===== src/rtl/bcd_time_counter_if.sv =====
// bcd_time_counter_if: button/tick inputs and packed-BCD time outputs of the
// time-of-day counter. The counter connects through the slave modport, and
// the block that drives the buttons connects through the master modport.
interface bcd_time_counter_if;
    logic        tick_1hz;
    logic        mode_btn;
    logic        inc_btn;
    logic [23:0] count;
    logic [1:0]  setting;
    logic        rollover;
    logic        pm;

    modport master (
        output tick_1hz, mode_btn, inc_btn,
        input  count, setting, rollover, pm
    );

    modport slave (
        input  tick_1hz, mode_btn, inc_btn,
        output count, setting, rollover, pm
    );
endinterface


===== src/rtl/bcd_time_counter.sv =====
// bcd_time_counter: hours/minutes/seconds held as six packed BCD digits.
// The counter advances on tick_1hz in RUN. A set-time state machine
// (RUN -> SET_HR -> SET_MIN -> RUN) is stepped by mode_btn, and inc_btn
// increments the field being set.
// Optional feature macro: TWELVE_HOUR_EN. When it is defined, hours run
// 12, 01..11 and the pm flag toggles on 11->12. When it is undefined, hours
// run 00..23 and pm stays 0.
module bcd_time_counter #(
    parameter logic [7:0] INIT_HOURS   = 8'h00,
    parameter logic [7:0] INIT_MINUTES = 8'h00
) (
    input  logic              clk,
    input  logic              reset,
    bcd_time_counter_if.slave bus
);

    localparam logic [1:0] ST_RUN     = 2'd0;
    localparam logic [1:0] ST_SET_HR  = 2'd1;
    localparam logic [1:0] ST_SET_MIN = 2'd2;

    logic [23:0] r_count;
    logic [1:0]  r_setting;
    logic        r_rollover;
    logic        r_pm;

    logic [23:0] w_count_nxt;
    logic [1:0]  w_setting_nxt;
    logic        w_rollover_nxt;
    logic        w_pm_nxt;

    logic [7:0]  w_hours;
    logic [7:0]  w_minutes;
    logic [7:0]  w_seconds;
    logic        w_sec_last;
    logic        w_min_last;
    logic        w_hour_last;
    logic        w_hour_flips_pm;

    // Two-digit BCD increment that wraps 59 -> 00 and produces no carry.
    function automatic logic [7:0] inc_mod60(input logic [7:0] v);
        logic [7:0] r;
        if (v[3:0] == 4'h9) begin
            r = (v[7:4] == 4'h5) ? 8'h00 : {v[7:4] + 4'h1, 4'h0};
        end else begin
            r = {v[7:4], v[3:0] + 4'h1};
        end
        return r;
    endfunction

    // Two-digit BCD hour increment with the wrap of the compiled mode.
    function automatic logic [7:0] inc_hours(input logic [7:0] h);
        logic [7:0] r;
`ifdef TWELVE_HOUR_EN
        if (h == 8'h12) begin
            r = 8'h01;
        end
`else
        if (h == 8'h23) begin
            r = 8'h00;
        end
`endif
        else if (h[3:0] == 4'h9) begin
            r = {h[7:4] + 4'h1, 4'h0};
        end else begin
            r = {h[7:4], h[3:0] + 4'h1};
        end
        return r;
    endfunction

    assign w_hours    = r_count[23:16];
    assign w_minutes  = r_count[15:8];
    assign w_seconds  = r_count[7:0];
    assign w_sec_last = (w_seconds == 8'h59);
    assign w_min_last = (w_minutes == 8'h59);

`ifdef TWELVE_HOUR_EN
    // 11 -> 12 flips AM/PM. Only the PM side of that flip ends the day.
    assign w_hour_flips_pm = (w_hours == 8'h11);
    assign w_hour_last     = w_hour_flips_pm & r_pm;
`else
    assign w_hour_flips_pm = 1'b0;
    assign w_hour_last     = (w_hours == 8'h23);
`endif

    // Next-state logic. mode_btn takes priority, and inc/tick in that cycle are dropped.
    always_comb begin
        // NOTE: every output gets a default first so no path can infer a latch.
        w_count_nxt    = r_count;
        w_setting_nxt  = r_setting;
        w_rollover_nxt = 1'b0;
        w_pm_nxt       = r_pm;

        if (bus.mode_btn) begin
            case (r_setting)
                ST_RUN: begin
                    w_setting_nxt     = ST_SET_HR;
                    w_count_nxt[7:0]  = 8'h00;
                end
                ST_SET_HR: w_setting_nxt = ST_SET_MIN;
                default:   w_setting_nxt = ST_RUN;
            endcase
        end else begin
            case (r_setting)
                ST_RUN: begin
                    if (bus.tick_1hz) begin
                        w_count_nxt[7:0] = inc_mod60(w_seconds);
                        if (w_sec_last) begin
                            w_count_nxt[15:8] = inc_mod60(w_minutes);
                            if (w_min_last) begin
                                w_count_nxt[23:16] = inc_hours(w_hours);
                                w_pm_nxt           = r_pm ^ w_hour_flips_pm;
                                w_rollover_nxt     = w_hour_last;
                            end
                        end
                    end
                end
                ST_SET_HR: begin
                    if (bus.inc_btn) begin
                        w_count_nxt[23:16] = inc_hours(w_hours);
                        w_pm_nxt           = r_pm ^ w_hour_flips_pm;
                    end
                end
                ST_SET_MIN: begin
                    if (bus.inc_btn) begin
                        w_count_nxt[15:8] = inc_mod60(w_minutes);
                    end
                end
                default: w_setting_nxt = ST_RUN;
            endcase
        end
    end

    // State registers with synchronous reset to the configured start time.
    always_ff @(posedge clk) begin
        // NOTE: non-blocking assignments so every register samples pre-edge values.
        if (reset) begin
            r_count    <= {INIT_HOURS, INIT_MINUTES, 8'h00};
            r_setting  <= ST_RUN;
            r_rollover <= 1'b0;
            r_pm       <= 1'b0;
        end else begin
            r_count    <= w_count_nxt;
            r_setting  <= w_setting_nxt;
            r_rollover <= w_rollover_nxt;
            r_pm       <= w_pm_nxt;
        end
    end

    assign bus.count    = r_count;
    assign bus.setting  = r_setting;
    assign bus.rollover = r_rollover;
    assign bus.pm       = r_pm;

endmodule


===== src/flat_wrapper.sv =====
// flat-port wrapper written by rule: the top's interface ports become plain ports
module bcd_time_counter_flat 
#(
    parameter logic [7:0] INIT_HOURS   = 8'h00,
    parameter logic [7:0] INIT_MINUTES = 8'h00
)
  (clk, reset, bus_tick_1hz, bus_mode_btn, bus_inc_btn, bus_count, bus_setting, bus_rollover, bus_pm);
  bcd_time_counter_if bus_i ();
  input  logic clk;
  input  logic reset;
  input wire logic [$bits(bus_i.tick_1hz)-1:0] bus_tick_1hz;
  input wire logic [$bits(bus_i.mode_btn)-1:0] bus_mode_btn;
  input wire logic [$bits(bus_i.inc_btn)-1:0] bus_inc_btn;
  output wire logic [$bits(bus_i.count)-1:0] bus_count;
  output wire logic [$bits(bus_i.setting)-1:0] bus_setting;
  output wire logic [$bits(bus_i.rollover)-1:0] bus_rollover;
  output wire logic [$bits(bus_i.pm)-1:0] bus_pm;
  assign bus_i.tick_1hz = bus_tick_1hz;
  assign bus_i.mode_btn = bus_mode_btn;
  assign bus_i.inc_btn = bus_inc_btn;
  assign bus_count = bus_i.count;
  assign bus_setting = bus_i.setting;
  assign bus_rollover = bus_i.rollover;
  assign bus_pm = bus_i.pm;
  bcd_time_counter #(.INIT_HOURS(INIT_HOURS), .INIT_MINUTES(INIT_MINUTES)) u_core (.clk(clk), .reset(reset), .bus(bus_i));
endmodule

===== config.mk =====
export PLATFORM = ihp-sg13g2
export DESIGN_NAME = bcd_time_counter_flat
export DESIGN_NICKNAME = d
export VERILOG_FILES = /design/src/rtl/bcd_time_counter_if.sv /design/src/rtl/bcd_time_counter.sv /design/src/flat_wrapper.sv
export SDC_FILE = /design/constraint.sdc
export NUM_CORES = 1
export LEC_CHECK = 0
export ABC_CLOCK_PERIOD_IN_PS = 1100
export BUFFER_PORTS_ARGS = -buffer_cell sg13g2_buf_2
export CAP_MARGIN = 25
export CELL_PAD_IN_SITES_DETAIL_PLACEMENT = 1
export CELL_PAD_IN_SITES_GLOBAL_PLACEMENT = 1
export CORE_MARGIN = 22
export CORE_UTILIZATION = 39
export DETAILED_ROUTE_END_ITERATION = 12
export HOLD_SLACK_MARGIN = 0.03
export PLACE_DENSITY = 0.87
export SLEW_MARGIN = 10
export SYNTH_ARGS = -nofsm -noshare
export SYNTH_HDL_FRONTEND = slang
export SYNTH_SLANG_ARGS = --single-unit

===== constraint.sdc =====
create_clock -name clk -period 1.1 [get_ports clk]
set_input_delay 0.11 -clock clk [delete_from_list [all_inputs] [get_ports clk]]
set_output_delay 0.11 -clock clk [all_outputs]
set_load 0.005 [all_outputs]

===== ihp-sg13g2_excerpts/config.mk =====
# From ihp-sg13g2/config.mk (excerpt)
# A value set with ?= is a default, which the design's own settings replace.
export DONT_USE_CELLS += \
sg13g2_lgcp_1 \
sg13g2_sighold \
sg13g2_slgcp_1 \
sg13g2_dfrbp_2
export IO_PLACER_V ?= Metal2
export IO_PLACER_H ?= Metal3
export MIN_ROUTING_LAYER    ?= Metal2
export MAX_ROUTING_LAYER    ?= Metal5

===== ihp-sg13g2_excerpts/tech.lef =====
# From ihp-sg13g2/lef/sg13g2_tech.lef (excerpt)
LAYER Metal1
  TYPE ROUTING ;
  DIRECTION HORIZONTAL ;
  PITCH 0.42 ;
  WIDTH 0.16 ;
END Metal1
LAYER Metal2
  TYPE ROUTING ;
  DIRECTION VERTICAL ;
  PITCH 0.48 ;
  WIDTH 0.20 ;
END Metal2
LAYER Metal3
  TYPE ROUTING ;
  DIRECTION HORIZONTAL ;
  PITCH 0.42 ;
  WIDTH 0.20 ;
END Metal3
LAYER Metal4
  TYPE ROUTING ;
  DIRECTION VERTICAL ;
  PITCH 0.48 ;
  WIDTH 0.20 ;
END Metal4
LAYER Metal5
  TYPE ROUTING ;
  DIRECTION HORIZONTAL ;
  PITCH 0.42 ;
  WIDTH 0.20 ;
END Metal5
# From ihp-sg13g2/lef/sg13g2_stdcell.lef (excerpt)
SITE CoreSite
  CLASS CORE ;
  SIZE 0.48 BY 3.78 ;
END CoreSite

===== ihp-sg13g2_excerpts/setRC.tcl =====
# From ihp-sg13g2/setRC.tcl (excerpt)
# Resistance in kohm and capacitance in pF, per um of wire. Final timing uses extracted values instead.
set_layer_rc -layer Metal2 -resistance 2.53519E-03 -capacitance 1.69121E-04
set_layer_rc -layer Metal3 -resistance 1.54329E-03 -capacitance 1.82832E-04
set_layer_rc -layer Metal4 -resistance 6.31424E-04 -capacitance 1.66454E-04
set_layer_rc -layer Metal5 -resistance 6.84051E-04 -capacitance 8.57431E-05
set_wire_rc -signal -resistance 2.07259E-03 -capacitance 1.73072E-04
set_wire_rc -clock -resistance 2.48603E-03 -capacitance 1.44812E-04

===== ihp-sg13g2_excerpts/cells.lib =====
/* Excerpt of the cell library that the flow read, with its values unchanged. Cells: for some kinds
   of gate, the type with the most total area after synthesis (run 1). Some cells of the worst setup
   path after synthesis (run 1) are included. Delay tables are given for some arcs of that path, cut
   to the rows and columns near its slews and loads. Where several tables fit an arc's edges, the
   slowest sets its delay; tables that set no delay on this path are left out. The other tables are
   samples, cut to their first index points. Other cells, attributes and tables are omitted. */
/* ihp-sg13g2/lib/sg13g2_stdcell_typ_1p20V_25C.lib */
library (sg13g2_stdcell_typ_1p20V_25C) {
  delay_model : table_lookup;
  capacitive_load_unit (1,pf);
  leakage_power_unit : "1pW";
  time_unit : "1ns";
  voltage_unit : "1V";
  input_threshold_pct_fall : 50;
  input_threshold_pct_rise : 50;
  nom_temperature : 25;
  nom_voltage : 1.2;
  output_threshold_pct_fall : 50;
  output_threshold_pct_rise : 50;
  slew_lower_threshold_pct_fall : 20;
  slew_lower_threshold_pct_rise : 20;
  slew_upper_threshold_pct_fall : 80;
  slew_upper_threshold_pct_rise : 80;
  operating_conditions (sg13g2_stdcell_typ_1p20V_25C) {
    process : 1;
    temperature : 25;
    voltage : 1.2;
  }
  lu_table_template (TIMING_DELAY_7x7ds1) {
    variable_1 : input_net_transition;
    variable_2 : total_output_net_capacitance;
  }
  power_lut_template (passive_POWER_7x1ds1) {
    variable_1 : input_transition_time;
  }
  cell (sg13g2_a21oi_1) {
    area : 9.072;
    cell_leakage_power : 114.477;
    pin (Y) {
      direction : "output";
      function : "!((A1*A2)+B1)";
    }
    pin (A1) {
      direction : "input";
      capacitance : 0.00301392;
    }
    pin (A2) {
      direction : "input";
      capacitance : 0.00304949;
    }
    pin (B1) {
      direction : "input";
      capacitance : 0.00287829;
    }
  }
  cell (sg13g2_and2_2) {
    area : 10.8864;
    pin (X) {
      direction : "output";
      function : "(A*B)";
      timing () {
        related_pin : "B";
        timing_sense : positive_unate;
        timing_type : combinational;
        cell_rise (TIMING_DELAY_7x7ds1) {
          index_1 ("0.0966, 0.174, 0.3294");
          index_2 ("0.001, 0.0468, 0.078");
          values ( \
            "0.119986, 0.198528, 0.24261", \
            "0.144608, 0.224905, 0.269037", \
            "0.181627, 0.265615, 0.309697" \
          );
        }
      }
    }
    pin (A) {
      direction : "input";
      capacitance : 0.00253864;
    }
    pin (B) {
      direction : "input";
      capacitance : 0.00255322;
    }
  }
  cell (sg13g2_and3_1) {
    area : 12.7008;
    pin (X) {
      direction : "output";
      function : "(A*B*C)";
      timing () {
        related_pin : "C";
        timing_sense : positive_unate;
        timing_type : combinational;
        cell_rise (TIMING_DELAY_7x7ds1) {
          index_1 ("0.0186, 0.0966, 0.174");
          index_2 ("0.001, 0.0234");
          values ( \
            "0.102966, 0.178324", \
            "0.132, 0.208011", \
            "0.152779, 0.230248" \
          );
        }
      }
    }
    pin (A) {
      direction : "input";
      capacitance : 0.00253572;
    }
    pin (B) {
      direction : "input";
      capacitance : 0.00251441;
    }
    pin (C) {
      direction : "input";
      capacitance : 0.00252248;
    }
  }
  cell (sg13g2_dfrbpq_1) {
    area : 48.9888;
    cell_leakage_power : 510.516;
    pin (Q) {
      direction : "output";
      function : "IQ";
      timing () {
        related_pin : "CLK";
        timing_sense : non_unate;
        timing_type : rising_edge;
        cell_rise (TIMING_DELAY_7x7ds1) {
          index_1 ("0.0186, 0.0966");
          index_2 ("0.0234, 0.039");
          values ( \
            "0.221556, 0.264872", \
            "0.259702, 0.303134" \
          );
        }
      }
    }
    pin (CLK) {
      direction : "input";
      capacitance : 0.00276968;
      internal_power () {
        rise_power (passive_POWER_7x1ds1) {
          index_1 ("0.0186, 0.0966, 0.174");
          values ( \
            "0.0110468, 0.0106605, 0.0106869" \
          );
        }
      }
    }
    pin (D) {
      direction : "input";
      capacitance : 0.00141962;
    }
    pin (RESET_B) {
      direction : "input";
      capacitance : 0.00508666;
    }
    ff (IQ,IQN) {
      clear : "RESET_B'";
      clocked_on : "CLK";
      next_state : "D";
    }
  }
  cell (sg13g2_mux2_1) {
    area : 18.144;
    pin (X) {
      direction : "output";
      function : "(!S*A0)+(S*A1)";
      timing () {
        related_pin : "S";
        timing_sense : negative_unate;
        timing_type : combinational;
        when : "(A0 * !A1)";
        cell_fall (TIMING_DELAY_7x7ds1) {
          index_1 ("0.0186, 0.0966");
          index_2 ("0.001, 0.0234");
          values ( \
            "0.138607, 0.204684", \
            "0.171992, 0.237997" \
          );
        }
      }
    }
    pin (A0) {
      direction : "input";
      capacitance : 0.00278055;
    }
    pin (A1) {
      direction : "input";
      capacitance : 0.00288461;
    }
    pin (S) {
      direction : "input";
      capacitance : 0.00505031;
    }
  }
  cell (sg13g2_nand4_1) {
    area : 10.8864;
    pin (Y) {
      direction : "output";
      function : "!(A*B*C*D)";
      timing () {
        related_pin : "B";
        timing_sense : negative_unate;
        timing_type : combinational;
        cell_fall (TIMING_DELAY_7x7ds1) {
          index_1 ("0.0186, 0.0966");
          index_2 ("0.001, 0.0234");
          values ( \
            "0.0712232, 0.249198", \
            "0.0971045, 0.281225" \
          );
        }
      }
    }
    pin (A) {
      direction : "input";
      capacitance : 0.00287103;
    }
    pin (B) {
      direction : "input";
      capacitance : 0.00301034;
    }
    pin (C) {
      direction : "input";
      capacitance : 0.00302907;
    }
    pin (D) {
      direction : "input";
      capacitance : 0.00299934;
    }
  }
  cell (sg13g2_nor2b_1) {
    area : 9.072;
    cell_leakage_power : 130.258;
    pin (Y) {
      direction : "output";
      function : "!(A+!B_N)";
    }
    pin (A) {
      direction : "input";
      capacitance : 0.00292348;
    }
    pin (B_N) {
      direction : "input";
      capacitance : 0.00226593;
    }
  }
  cell (sg13g2_nor3_2) {
    area : 16.3296;
    pin (Y) {
      direction : "output";
      function : "!(A+B+C)";
      timing () {
        related_pin : "C";
        timing_sense : negative_unate;
        timing_type : combinational;
        cell_rise (TIMING_DELAY_7x7ds1) {
          index_1 ("0.0186, 0.0966, 0.174");
          index_2 ("0.001, 0.0468");
          values ( \
            "0.0462979, 0.253526", \
            "0.0695274, 0.282839", \
            "0.0837911, 0.313448" \
          );
        }
      }
    }
    pin (A) {
      direction : "input";
      capacitance : 0.00575969;
    }
    pin (B) {
      direction : "input";
      capacitance : 0.0057518;
    }
    pin (C) {
      direction : "input";
      capacitance : 0.00557185;
    }
  }
}

---- Word-level counts from Yosys, hierarchy flattened ----
Cells that the tools add are included.
word-level totals
  register bits after elaboration ......... 27
  latch bits .............................. 0
  bits in writable memories ............... 0
  ROM bits ................................ 0
  output and inout bits ................... 28
  memories kept ........................... 0
operators by class
  add/subtract/negate cells ............... 6
  multiply operators ...................... 0
  div/mod/pow operators ................... 0
  magnitude comparators ................... 0
  equality and inequality tests ........... 16
  shift-type cells ........................ 0
  multiplexer cells ....................... 19
  bitwise operators ....................... 5
  reduce and logical (&&, ||, !) cells .... 11
operators with widths
  kind                 number
  $mux 8               12
  $pmux 8 s2           2
  $add 4x1->4 const B  6
  $mux 24              1
  $eq 8x7->1 const B   2
  $mux 16              1
  $eq 4x4->1 const B   3
  $eq 4x3->1 const B   2
  $eq 8x6->1 const B   1
  $reduce_bool 2->1    4
  $ne 2x1->1 const B   3
  $ne 2x2->1 const B   3
  $reduce_and 6->1     1
  $reduce_or 6->1      1
  $not 1->1            5
  $reduce_and 5->1     1
  $mux 2               2
  $pmux 2 s2           1
  $reduce_and 3->1     1
  $reduce_or 3->1      1
  $eq 2x1->1 const B   1
  $eq 2x2->1 const B   1
  $logic_not 2->1      1
  $reduce_and 2->1     1

---- Longest topological paths before layout ----
Gate-level depths: netlist (run 1).
  depth in word-level cells ............... 8
  depth in mapped cells ................... 6
  mapped depth without buffers ............ 6

---- Least setup slack after synthesis (run 1) ----
OpenSTA, ideal clock, no wires.
  path type ............................... register to register
  from .................................... register u_core.r_count[0], in the netlist u_core.bus.count[0]
  to ...................................... register u_core.r_count[15], in the netlist u_core.bus.count[15]
  data arrival time ....................... 1.141 ns
  slack ................................... -0.163 ns
  cell stages (with the launch flop) ...... 7
  path through ............................ dfrbpq_1 and2_2 nand4_1 and2_1 nor3_2 and3_1 mux2_1
between the ends
  cells in the longest elaborated chain, start to end .. 3
ends and longest elaborated chain
  what                        line                     source
  from (decl)                 bcd_time_counter.sv:21   logic [23:0] r_count;
  from (signal assigned)      bcd_time_counter.sv:137  r_count <= {INIT_HOURS, INIT_MINUTES, 8'h00};
  from (signal assigned)      bcd_time_counter.sv:142  r_count <= w_count_nxt;
  $eq 8x7->1                  bcd_time_counter.sv:73   assign w_sec_last = (w_seconds == 8'h59);
  $ne 2x1->1 (no line)        --
  $reduce_and 5->1 (no line)  --
Every way passes these cells.
A chain may end at the register's enable or synchronous reset.

---- Worst setup path in the final report (run 1) ----
  from .................................... register u_core.r_count[12], in the netlist u_core.bus.count[12]
  to ...................................... register u_core.r_count[23], in the netlist u_core.bus.count[23]
between the ends
  cells in the longest elaborated chain, start to end .. 3
ends and longest elaborated chain
  what                        line                    source
  $eq 8x7->1                  bcd_time_counter.sv:74  assign w_min_last = (w_minutes == 8'h59);
  $ne 2x1->1 (no line)        --
  $reduce_and 6->1 (no line)  --
Every way passes these cells.

---- The excerpt's cells in the synthesized netlist (run 1) ----
instances and area
  cell              number  area (µm²)
  dfrbpq_1          27      1322.7
  a21oi_1           17      154.2
  nor2b_1           13      117.9
  nand4_1           7       76.2
  mux2_1            4       72.6
  nor3_2            2       32.7
  and3_1            2       25.4
  and2_2            1       10.9
  other types (23)  101     954.4
  total             174     2767.0

---- Slew, load and delay along the worst setup path after synthesis (run 1) ----
OpenSTA, ideal clock, no wires.
launch
  path type ............................... register to register
  launch clock arrival .................... 0.0000 ns
arcs
  cell      timing arc  edge in and out  input transition (ns)  fanout  load capacitance (pF)  arc delay (ns)
  dfrbpq_1  CLK to Q    rise to rise     0.0000                 7       0.0244                 0.2152
  and2_2    B to X      rise to rise     0.1070                 3       0.0093                 0.1376
  nand4_1   B to Y      rise to fall     0.0395                 5       0.0198                 0.2293
  and2_1    B to X      fall to fall     0.2482                 1       0.0054                 0.1487
  nor3_2    C to Y      fall to rise     0.0349                 4       0.0133                 0.1073
  and3_1    C to X      rise to rise     0.1237                 1       0.0051                 0.1533
  mux2_1    S to X      rise to fall     0.0415                 1       0.0014                 0.1497
at the end point
  data arrival time ....................... 1.1410 ns
  data required time ...................... 0.9783 ns
  slack ................................... -0.1627 ns

==> results of run 1 <==
## cell type report
class,count,share of cell area
timing repair buffer,86,0.184
clock buffer,7,0.0228
sequential,27,0.350
inverter,7,0.0100
tie,28,0.0533
clock inverter,1,0.00143
multi-input combinational,134,0.378
## metrics by stage
step	power (mW)	hold slack [ns]	util	cell area (um^2)	setup WS, ns
final	1.91	0.103	0.546	3810	-0.104
after global routing	1.97	0.102	0.546	3810	-0.184
after CTS	1.91	0.0940	0.534	3730	-0.0690
after detailed placement	1.49	0.307	0.506	3540	-0.131
after global placement	1.48	0.302	0.506	3540	-0.0878
after floorplan	1.44	0.227	-	2960	-0.120
## path summary, 6_finish.rpt
| path | from | end | slack [ns] | cells after the start |
|---|---|---|---|---|
| setup / recovery | u_core.bus.count[12]$_SDFFE_PP0P_ | u_core.bus.count[23]$_SDFFE_PP0P_ | -0.10 | 7 |
| hold / removal | reset | u_core.bus.count[0]$_SDFFE_PP0P_ | 0.10 | 2 |
| setup reg to reg | u_core.bus.count[12]$_SDFFE_PP0P_ | u_core.bus.count[23]$_SDFFE_PP0P_ | -0.10 | 7 |
| hold reg to reg | u_core.bus.count[23]$_SDFFE_PP0P_ | u_core.bus.count[23]$_SDFFE_PP0P_ | 0.35 | 2 |
## cell families (layout without fill, tap and decap cells)
family | Yosys count | in the layout | share of synthesized area
and+or+nand+nor | 87 | 87 | 0.296
AOI/OAI and AO/OA | 32 | 32 | 0.111
DFF | 27 | 27 | 0.478
buffers and inverters | 11 | 101 | 0.0243
xor gates and xnor gates | 10 | 10 | 0.0525
muxes | 5 | 5 | 0.0334
other | 2 | 28 | 0.00525
## routing by layer
| metal | part of all wire | vias to the layer above | GRT usage |
|---|---|---|---|
| Metal5 | 0 | - | 0 |
| Metal4 | 0.033 | 0 | 0.00118 |
| Metal3 | 0.38 | 37 | 0.0717 |
| Metal2 | 0.59 | 684 | 0.162 |
| Metal1 | - | 824 | - |
## repair_timing
| action | 4_1_cts | 5_1_grt |
|---|---|---|
| setup buffers | 8 | 7 |
| resized for setup | 8 | 13 |
| pin swaps | 15 | 18 |
| setup endpoints to repair | 17 | 20 |
## cells in the mapped netlist
| cell | number | share of area |
|---|---|---|
| and2_1 | 5 | 0.016 |
| tielo | 1 | 0.0026 |
| nand2_1 | 9 | 0.024 |
| nor2b_1 | 13 | 0.043 |
| and3_1 | 2 | 0.0092 |
| nand4_1 | 7 | 0.028 |
| a21oi_2 | 1 | 0.0052 |
| nor2_2 | 1 | 0.0039 |
| mux2_2 | 1 | 0.0072 |
| or2_2 | 1 | 0.0039 |
| inv_1 | 7 | 0.014 |
| dfrbpq_1 | 27 | 0.48 |
| and4_1 | 1 | 0.0052 |
| or2_1 | 2 | 0.0066 |
| o21ai_1 | 11 | 0.036 |
| tiehi | 1 | 0.0026 |
| a21oi_1 | 17 | 0.056 |
| xnor2_1 | 5 | 0.026 |
| nand3b_1 | 2 | 0.0092 |
| xor2_1 | 5 | 0.026 |
| nand3_1 | 9 | 0.030 |
| buf_1 | 4 | 0.010 |
| mux2_1 | 4 | 0.026 |
| a21o_1 | 3 | 0.014 |
| nand2b_1 | 6 | 0.020 |
| nor3_1 | 3 | 0.0098 |
| nor4_1 | 2 | 0.0079 |
| nor2_1 | 16 | 0.042 |
| or3_1 | 5 | 0.023 |
| and2_2 | 1 | 0.0039 |
| nor3_2 | 2 | 0.012 |
## flip-flops by register name (all words and copies together) (netlist names)
| name | flops |
|---|---|
| u_core.bus.setting | 2 |
| u_core.bus.rollover | 1 |
| u_core.bus.count | 24 |
## worst max-delay path, delay by kind of cell, from the launching register on
family	cells	cell delay, ns
AO/OA/AOI/OAI	2	0.19
buffers and inverters	1	0.11
flip-flops	1	0.20
AND/OR/NAND/NOR	4	0.57
## power by group through the flow
stage               Clock [mW]  Sequential, mW  Combinational (mW)
finish                   0.426            1.34               0.142
detailed placement           0            1.36               0.127
global placement             0            1.36               0.122
floorplan                    0            1.37              0.0674
CTS                      0.433            1.34               0.134
global route             0.471            1.34               0.158
==> out/summary.txt, run 1 <==
I/O Buffers: 31
Seq pwr share: 0.703
Multi-input gate area: 1440 um^2
CTS tree: done
Layout area overhead: 37.8%
Core Rows: 22
data required time at the worst endpoint: 1.18 ns
Final nets: 294
Sink Count: 27
share of layout cells above drive strength 1: 0.245
failing checks: negative setup slack
Worst slew margin: 0.913
CTS Buffer Depth: 2
DRT Pass-1 Iters: 4
Final setup viols: 17
Hold/Removal Path Class: in2reg
Metal2 WL: 3.90 mm
library cells used by synthesis: 31
CP max FO: 4
average size of a mapped cell: 15.9 um^2
remaining antenna violation count: 0
Final Instance Count excl. Fillers: 290
Final Hold Fails: 0
H-Tree Depth: 2
first-pass GRT wire length: 10.1 mm
pwr/cell area: 502 nW/um^2
GRT Total Usage: 0.0556
Fill cells: 520
initial antenna violation count: 0
Net Switching: 327 uW
LEAKAGE: 180 nW
TAP cells: 0
type of the worst setup path: reg2reg
Setup Skew: 0.00630 ns
WL final: 6.64 mm
Final TNS setup: -0.843 ns
critical path launch point type: flip-flop
Worst Max-Slew Pin Slew: 0.218 ns
unrepaired setup endpoints after global routing: true
Critical Path AT: 1.29 ns
pin count of the biggest net entering global routing: 9
total CTS buffers: 5
Worst-Skew Late Latency: 0.20 ns
Yosys reg bits: 27
final worst slack: -0.104 ns
area of the mapped netlist: 2770 um^2
Metal4 Routed Length: 217 um
clock transition at the registers of the reported paths: 0.06 ns
ANT cells: 0
DR iter-0 viols: 96
placer congestion estimate: 0.489
worst path cell trace: nor2b_2 > nand4_1 > nor3_2 > o21ai_1 > buf_4 > or3_1 > a21oi_2
Root Buffer: buf_4
CP Capture Type: flip-flop
GRT overflow: 0
Seq/Total Area, Yosys: 0.478
fmax: 0.831 GHz
Sw Ratio: 0.171
Peak VDD IR: 4440 uV
routed via count: 1545
cts hold-fix bufs: 0
Clock Power Share: 0.223
Internal Power: 1.59 mW
Mapped Cells: 174
vias in the first global route: 1561
post-route minimum period: 1.20 ns
Seq. cell area: 1330 um^2
WL/cell: 22.9 um
Gate power share: 0.074
CP max stage delay: 0.20 ns
yosys warns: 1
pins over their fanout limit: 0
total of max-cap violations: 0
status: finished, violations left
post-DP HPWL: 4.87 mm
Ports: 33
crit share post-route: 1.09
Starting Density: 0.396
slowest cell on the critical path: dfrbpq_2
die footprint: 16400 um^2
Placed Instances: 270
most frequent cells in the layout: 51 x buf_1, 35 x buf_2, 27 x tiehi
Die Wd: 128 um
core area: 6990 um^2
Max Slew Vio Count: 0
# DRC: 0
Via-to-Cell Ratio: 5.33
die height: 128 um
commonest non-fill, non-tap cell in the layout: buf_1
Metal3 WL post-DR: 2.52 mm
No activity file was read; power rests on OpenSTA's default activity.
==> run 2, diff against run 1 <==
--- a/config.mk
+++ b/config.mk
@@ -11,10 +11,11 @@
 export CELL_PAD_IN_SITES_DETAIL_PLACEMENT = 1
 export CELL_PAD_IN_SITES_GLOBAL_PLACEMENT = 1
 export CORE_MARGIN = 22
-export CORE_UTILIZATION = 39
+export CORE_UTILIZATION = 40
+export CTS_BUF_LIST = sg13g2_buf_2 sg13g2_buf_4 sg13g2_buf_8
 export DETAILED_ROUTE_END_ITERATION = 12
 export HOLD_SLACK_MARGIN = 0.03
-export PLACE_DENSITY = 0.87
+export PLACE_DENSITY = 0.88
 export SLEW_MARGIN = 10
 export SYNTH_ARGS = -nofsm -noshare
 export SYNTH_HDL_FRONTEND = slang
==> out/summary.txt, run 2 (synthesized netlist as in run 1, its figures left out) <==
core area: 6590 um^2 (-5.6%)
Worst Max-Slew Pin Slew: 0.196 ns (-0.0221 ns)
Final Hold Fails: 0 (unchanged)
total of max-cap violations: 0 (unchanged)
Worst-Skew Late Latency: 0.20 ns (about the same)
cts hold-fix bufs: 0 (unchanged)
failing checks: negative setup slack
crit share post-route: 1.08 (-0.0126)
Sink Count: 27 (unchanged)
fmax: 0.840 GHz (+1.2%)
Fill cells: 494 (-5.0%)
Seq. cell area: 1330 um^2 (-0.14%)
unrepaired setup endpoints after global routing: true
ANT cells: 0 (unchanged)
Metal3 WL post-DR: 2.28 mm (-9.4%)
DR iter-0 viols: 64 (-33%)
Setup Skew: 0.00696 ns (+0.000656 ns)
Sw Ratio: 0.163 (-0.00763)
GRT Total Usage: 0.0531 (-0.00247)
Ports: 33 (unchanged)
die height: 127 um (-0.83%)
data required time at the worst endpoint: 1.19 ns (about the same)
Gate power share: 0.069 (-0.005)
first-pass GRT wire length: 9.60 mm (-4.7%)
vias in the first global route: 1550 (-0.70%)
remaining antenna violation count: 0 (unchanged)
Peak VDD IR: 3460 uV (-22%)
CP max stage delay: 0.19 ns (about the same)
DRT Pass-1 Iters: 4 (unchanged)
Starting Density: 0.420 (+0.0237)
pin count of the biggest net entering global routing: 9 (unchanged)
status: finished, violations left
WL/cell: 21.6 um (-5.8%)
pwr/cell area: 506 nW/um^2 (+0.82%)
Via-to-Cell Ratio: 5.13 (-3.7%)
most frequent cells in the layout: 51 x buf_1, 35 x buf_2, 27 x tiehi
Multi-input gate area: 1420 um^2 (-1.9%)
clock transition at the registers of the reported paths: 0.05 ns (about the same)
CP Capture Type: flip-flop
cell family with most CP delay: simple AND/OR/NAND/NOR gates
Final setup viols: 15 (-2)
Die Wd: 127 um (-0.83%)
CTS Buffer Depth: 2 (unchanged)
share of layout cells above drive strength 1: 0.221 (-0.0234)
I/O Buffers: 31 (unchanged)
Final nets: 293 (-0.34%)
Buf/Inv on CP: 1 (unchanged)
initial antenna violation count: 0 (unchanged)
Final TNS setup: -0.734 ns (+0.109 ns)
Metal4 Routed Length: 70 um (-68%)
Seq pwr share: 0.705 (+0.002)
final worst slack: -0.0898 ns (+0.0139 ns)
routed via count: 1483 (-4.0%)
Internal Power: 1.60 mW (+0.59%)
LEAKAGE: 157 nW (-13%)
design area: 3770 um^2 (-1.1%)
Root Buffer: buf_4
worst path cell trace: nor2b_2 > nand4_1 > nor3_2 > o21ai_1 > buf_1 > o21ai_1 > a21oi_1
slowest cell on the critical path: dfrbpq_1
H-Tree Depth: 2 (unchanged)
TAP cells: 0 (unchanged)
GRT overflow: 0 (unchanged)
CP max FO: 5 (+1)
CP most frequent cell: o21ai_1
Net Switching: 311 uW (-4.8%)
Worst slew margin: 0.922 (+0.00882)
critical path launch point type: flip-flop
Cell Area, Placed: 3540 um^2 (about the same)
type of the worst setup path: reg2reg
Critical Path AT: 1.28 ns (about the same)
Metal2 WL: 3.88 mm (-0.61%)
pins over their fanout limit: 0 (unchanged)
Hold/Removal Path Class: in2reg
Max Slew Vio Count: 0 (unchanged)
max reg flops: 24 (unchanged)
Layout area overhead: 36.2%
WL final: 6.23 mm (-6.1%)
total CTS buffers: 5 (unchanged)
commonest non-fill, non-tap cell in the layout: buf_1
die footprint: 16200 um^2 (-1.6%)
Clock Power Share: 0.226 (+0.003)
# DRC: 0 (unchanged)
placer congestion estimate: 0.478 (-2.4%)
Core Rows: 21 (-4.5%)
post-DP HPWL: 4.88 mm (+0.28%)
CTS tree: done
post-route minimum period: 1.19 ns (-0.0139 ns)
## run 2: cell count changes in the layout (fill, tap and decap cells not counted), sizes merged
cell and change:
buf -1
## run 2: worst register-to-register path, stage delays in order, from the launching register on
cell      delay, ns
dfrbpq_1       0.19
nor2b_2        0.12
nand4_1        0.18
nor3_2         0.18
o21ai_1        0.15
buf_1          0.10
o21ai_1        0.09
a21oi_1        0.07
## run 2: power groups by stage
stage	sequential (mW)	combinational (mW)	clock [mW]
floorplan	1.37	0.0674	0
global placement	1.36	0.122	0
detailed placement	1.36	0.126	0
CTS	1.34	0.127	0.447
global route	1.34	0.146	0.480
finish	1.34	0.132	0.430
## run 2: layout make-up
type | instances | area share
flip-flops and latches | 27 | 0.353
repair buffers | 85 | 0.182
tie cells | 28 | 0.0539
inverters | 7 | 0.0101
multi-input cells | 134 | 0.376
clock inverters | 1 | 0.00144
clock buffers | 7 | 0.0241
## run 2: stage by stage
step	util	power (mW)	setup WS, ns	hold slack, ns	instances
2_1_floorplan	-	1.44	-0.120	0.227	200
3_3_place_gp	0.536	1.48	-0.0799	0.309	270
3_5_place_dp	0.536	1.49	-0.127	0.310	270
4_1_cts	0.555	1.92	-0.123	0.0883	281
5_1_grt	0.572	1.97	-0.205	0.0885	289
6_report	0.572	1.91	-0.0898	0.0881	289
## run 2: final timing paths
check | from | end | slack [ns] | cells past startpoint
worst max register to register | u_core.bus.count[14]$_SDFFE_PP0P_ | u_core.bus.count[23]$_SDFFE_PP0P_ | -0.09 | 7
worst min-delay path | reset | u_core.bus.setting[1]$_SDFFE_PP0P_ | 0.09 | 2
worst max-delay path | u_core.bus.count[14]$_SDFFE_PP0P_ | u_core.bus.count[23]$_SDFFE_PP0P_ | -0.09 | 7
worst min register to register | u_core.bus.count[23]$_SDFFE_PP0P_ | u_core.bus.count[23]$_SDFFE_PP0P_ | 0.34 | 2
## run 2: timing repair
action                     4_1_cts  5_1_grt
setup buffers                    3        9
setup endpoints to repair       13       20
resized for setup                2       12
pin swaps                        8       17
## run 2: per-layer routing
layer / up-vias / share of wire / GRT usage
Metal5: - / 0 / 0
Metal4: 0 / 0.011 / 0
Metal3: 16 / 0.37 / 0.0722
Metal2: 645 / 0.62 / 0.151
Metal1: 822 / - / -
==> run 3, diff against run 2 <==
--- a/config.mk
+++ b/config.mk
@@ -10,7 +10,7 @@
 export CAP_MARGIN = 25
 export CELL_PAD_IN_SITES_DETAIL_PLACEMENT = 1
 export CELL_PAD_IN_SITES_GLOBAL_PLACEMENT = 1
-export CORE_MARGIN = 22
+export CORE_MARGIN = 25
 export CORE_UTILIZATION = 40
 export CTS_BUF_LIST = sg13g2_buf_2 sg13g2_buf_4 sg13g2_buf_8
 export DETAILED_ROUTE_END_ITERATION = 12
==> out/summary.txt, run 3 (synthesized netlist as in run 1, its figures left out) <==
ANT cells: 0 (unchanged)
Hold/Removal Path Class: in2reg
worst slack at placement: -0.144 ns (-0.0169 ns)
Final nets: 294 (+0.34%)
Critical path origin: u_core.bus.count[14]$_SDFFE_PP0P_
Peak VDD IR: 5230 uV (+51%)
WL final: 6.47 mm (+3.9%)
final worst slack: -0.122 ns (-0.0320 ns)
Critical Path AT: 1.30 ns (+0.02 ns)
TAP cells: 0 (unchanged)
Ports: 33 (unchanged)
vias in the first global route: 1615 (+4.2%)
Max Slew Vio Count: 0 (unchanged)
CP Capture Type: flip-flop
Starting Density: 0.422 (+0.00244)
total of max-cap violations: 0 (unchanged)
pwr/cell area: 500 nW/um^2 (-1.2%)
reg-to-reg setup timing slack: -0.12 ns (-0.03 ns)
fmax: 0.818 GHz (-2.6%)
I/O Buffers: 31 (unchanged)
Final setup viols: 16 (+1)
Setup Skew: 0.00443 ns (-0.00252 ns)
DR iter-0 viols: 83 (+30%)
Sink Count: 27 (unchanged)
Die Wd: 133 um (+4.7%)
Core Rows: 21 (unchanged)
fin util: 0.582 (+0.00997)
failing checks: negative setup slack
Cell Area, Placed: 3520 um^2 (-0.56%)
die height: 133 um (+4.7%)
crit share post-route: 1.11 (+0.0291)
Via-to-Cell Ratio: 5.31 (+3.5%)
core area: 6550 um^2 (-0.58%)
origin of the critical flop-to-flop path: u_core.bus.count[14]$_SDFFE_PP0P_
initial antenna violation count: 0 (unchanged)
data required time at the worst endpoint: 1.17 ns (-0.02 ns)
Root Buffer: buf_4
Final Hold Fails: 0 (unchanged)
Layout area overhead: 37.8%
WHS: 0.107 ns (+0.0189 ns)
WL/cell: 22.3 um (+3.5%)
first-pass GRT wire length: 10.1 mm (+5.3%)
die footprint: 17700 um^2 (+9.7%)
R2R cell count: 7 (unchanged)
CTS tree: done
status: finished, violations left
placer congestion estimate: 0.481 (+0.71%)
Worst slew margin: 0.922 (about the same)
pins over their fanout limit: 0 (unchanged)
commonest non-fill, non-tap cell in the layout: buf_1
routed via count: 1540 (+3.8%)
critical path launch point type: flip-flop
post-route minimum period: 1.22 ns (+0.0320 ns)
max reg flops: 24 (unchanged)
Fill cells: 485 (-1.8%)
Worst Max-Slew Pin Slew: 0.196 ns (+0.000306 ns)
DRT Pass-1 Iters: 4 (unchanged)
crit path capture: u_core.bus.count[17]$_SDFFE_PP0P_
clock transition at the registers of the reported paths: 0.05 ns (about the same)
pin count of the biggest net entering global routing: 9 (unchanged)
GRT overflow: 0 (unchanged)
most frequent cells in the layout: 46 x buf_1, 39 x buf_2, 27 x tiehi
CTS Buffer Depth: 2 (unchanged)
share of layout cells above drive strength 1: 0.248 (+0.0268)
CP max FO: 4 (-1)
total power: 1.91 mW (about the same)
cts hold-fix bufs: 0 (unchanged)
Critical R2R Capture: u_core.bus.count[17]$_SDFFE_PP0P_
type of the worst setup path: reg2reg
H-Tree Depth: 2 (unchanged)
unrepaired setup endpoints after global routing: true
Worst-Skew Late Latency: 0.20 ns (about the same)
GRT Total Usage: 0.0496 (-0.00357)
post-DP HPWL: 4.83 mm (-0.98%)
LEAKAGE: 154 nW (-1.9%)
remaining antenna violation count: 0 (unchanged)
# DRC: 0 (unchanged)
total CTS buffers: 5 (unchanged)
design area: 3810 um^2 (+1.2%)
[run 3: timing repair]
action / 4_1_cts / 5_1_grt
gates resized for setup: 7 / 14
pin swaps: 15 / 14
endpoints found under the setup margin: 15 / 20
gates cloned: 0 / 0
setup buffers: 7 / 9
[run 3: cell type report]
cell class | instances | area, um^2 | share of cell area
sequential | 27 | 1330 | 0.349
timing repair buffer | 86 | 722 | 0.189
tie | 28 | 203 | 0.0533
inverter | 7 | 38.1 | 0.0100
clock inverter | 1 | 5.44 | 0.00143
multi-input combinational | 134 | 1420 | 0.373
clock buffer | 7 | 90.7 | 0.0238
[run 3: worst min-delay path by stage]
stage | startpoint | to | slack, ns | depth (start not counted)
after floorplan | bus_mode_btn | u_core.bus.setting[0]$_SDFFE_PP0P_ | 0.23 | 2
after global placement | reset | u_core.bus.count[0]$_SDFFE_PP0P_ | 0.31 | 2
after detailed placement | reset | u_core.bus.count[0]$_SDFFE_PP0P_ | 0.32 | 2
after CTS | reset | u_core.bus.count[0]$_SDFFE_PP0P_ | 0.11 | 2
after global routing | reset | u_core.bus.count[0]$_SDFFE_PP0P_ | 0.11 | 2
final | reset | u_core.bus.count[0]$_SDFFE_PP0P_ | 0.11 | 2
[run 3: worst max-delay path, cell delays in order, from the launching register on]
cell and delay [ns]:
dfrbpq_1 0.20, nor2b_2 0.12, nand4_1 0.17, nor3_2 0.17, buf_1 0.11, o21ai_1 0.09, or3_1 0.17, a21oi_2 0.06
[run 3: per-stage QoR]
step / std cells / TNS (ns)
5_1_grt: 290 / -2.85
6_report: 290 / -1.21
2_1_floorplan: 200 / -0.578
3_5_place_dp: 267 / -0.834
3_3_place_gp: 267 / -0.403
4_1_cts: 282 / -0.734
[run 3: layer usage]
metal	part of all wire	vias up	GRT usage	routed length, um
Metal5	0	-	0	0
Metal2	0.60	701	0.135	3910
Metal1	-	827	-	-
Metal3	0.38	12	0.0708	2490
Metal4	0.012	0	0	77
[run 3: power by group]
part	total, mW	switching (mW)	internal (mW)
Combinational	0.134	0.0804	0.0538
Sequential	1.34	0.00587	1.34
Clock	0.427	0.221	0.206
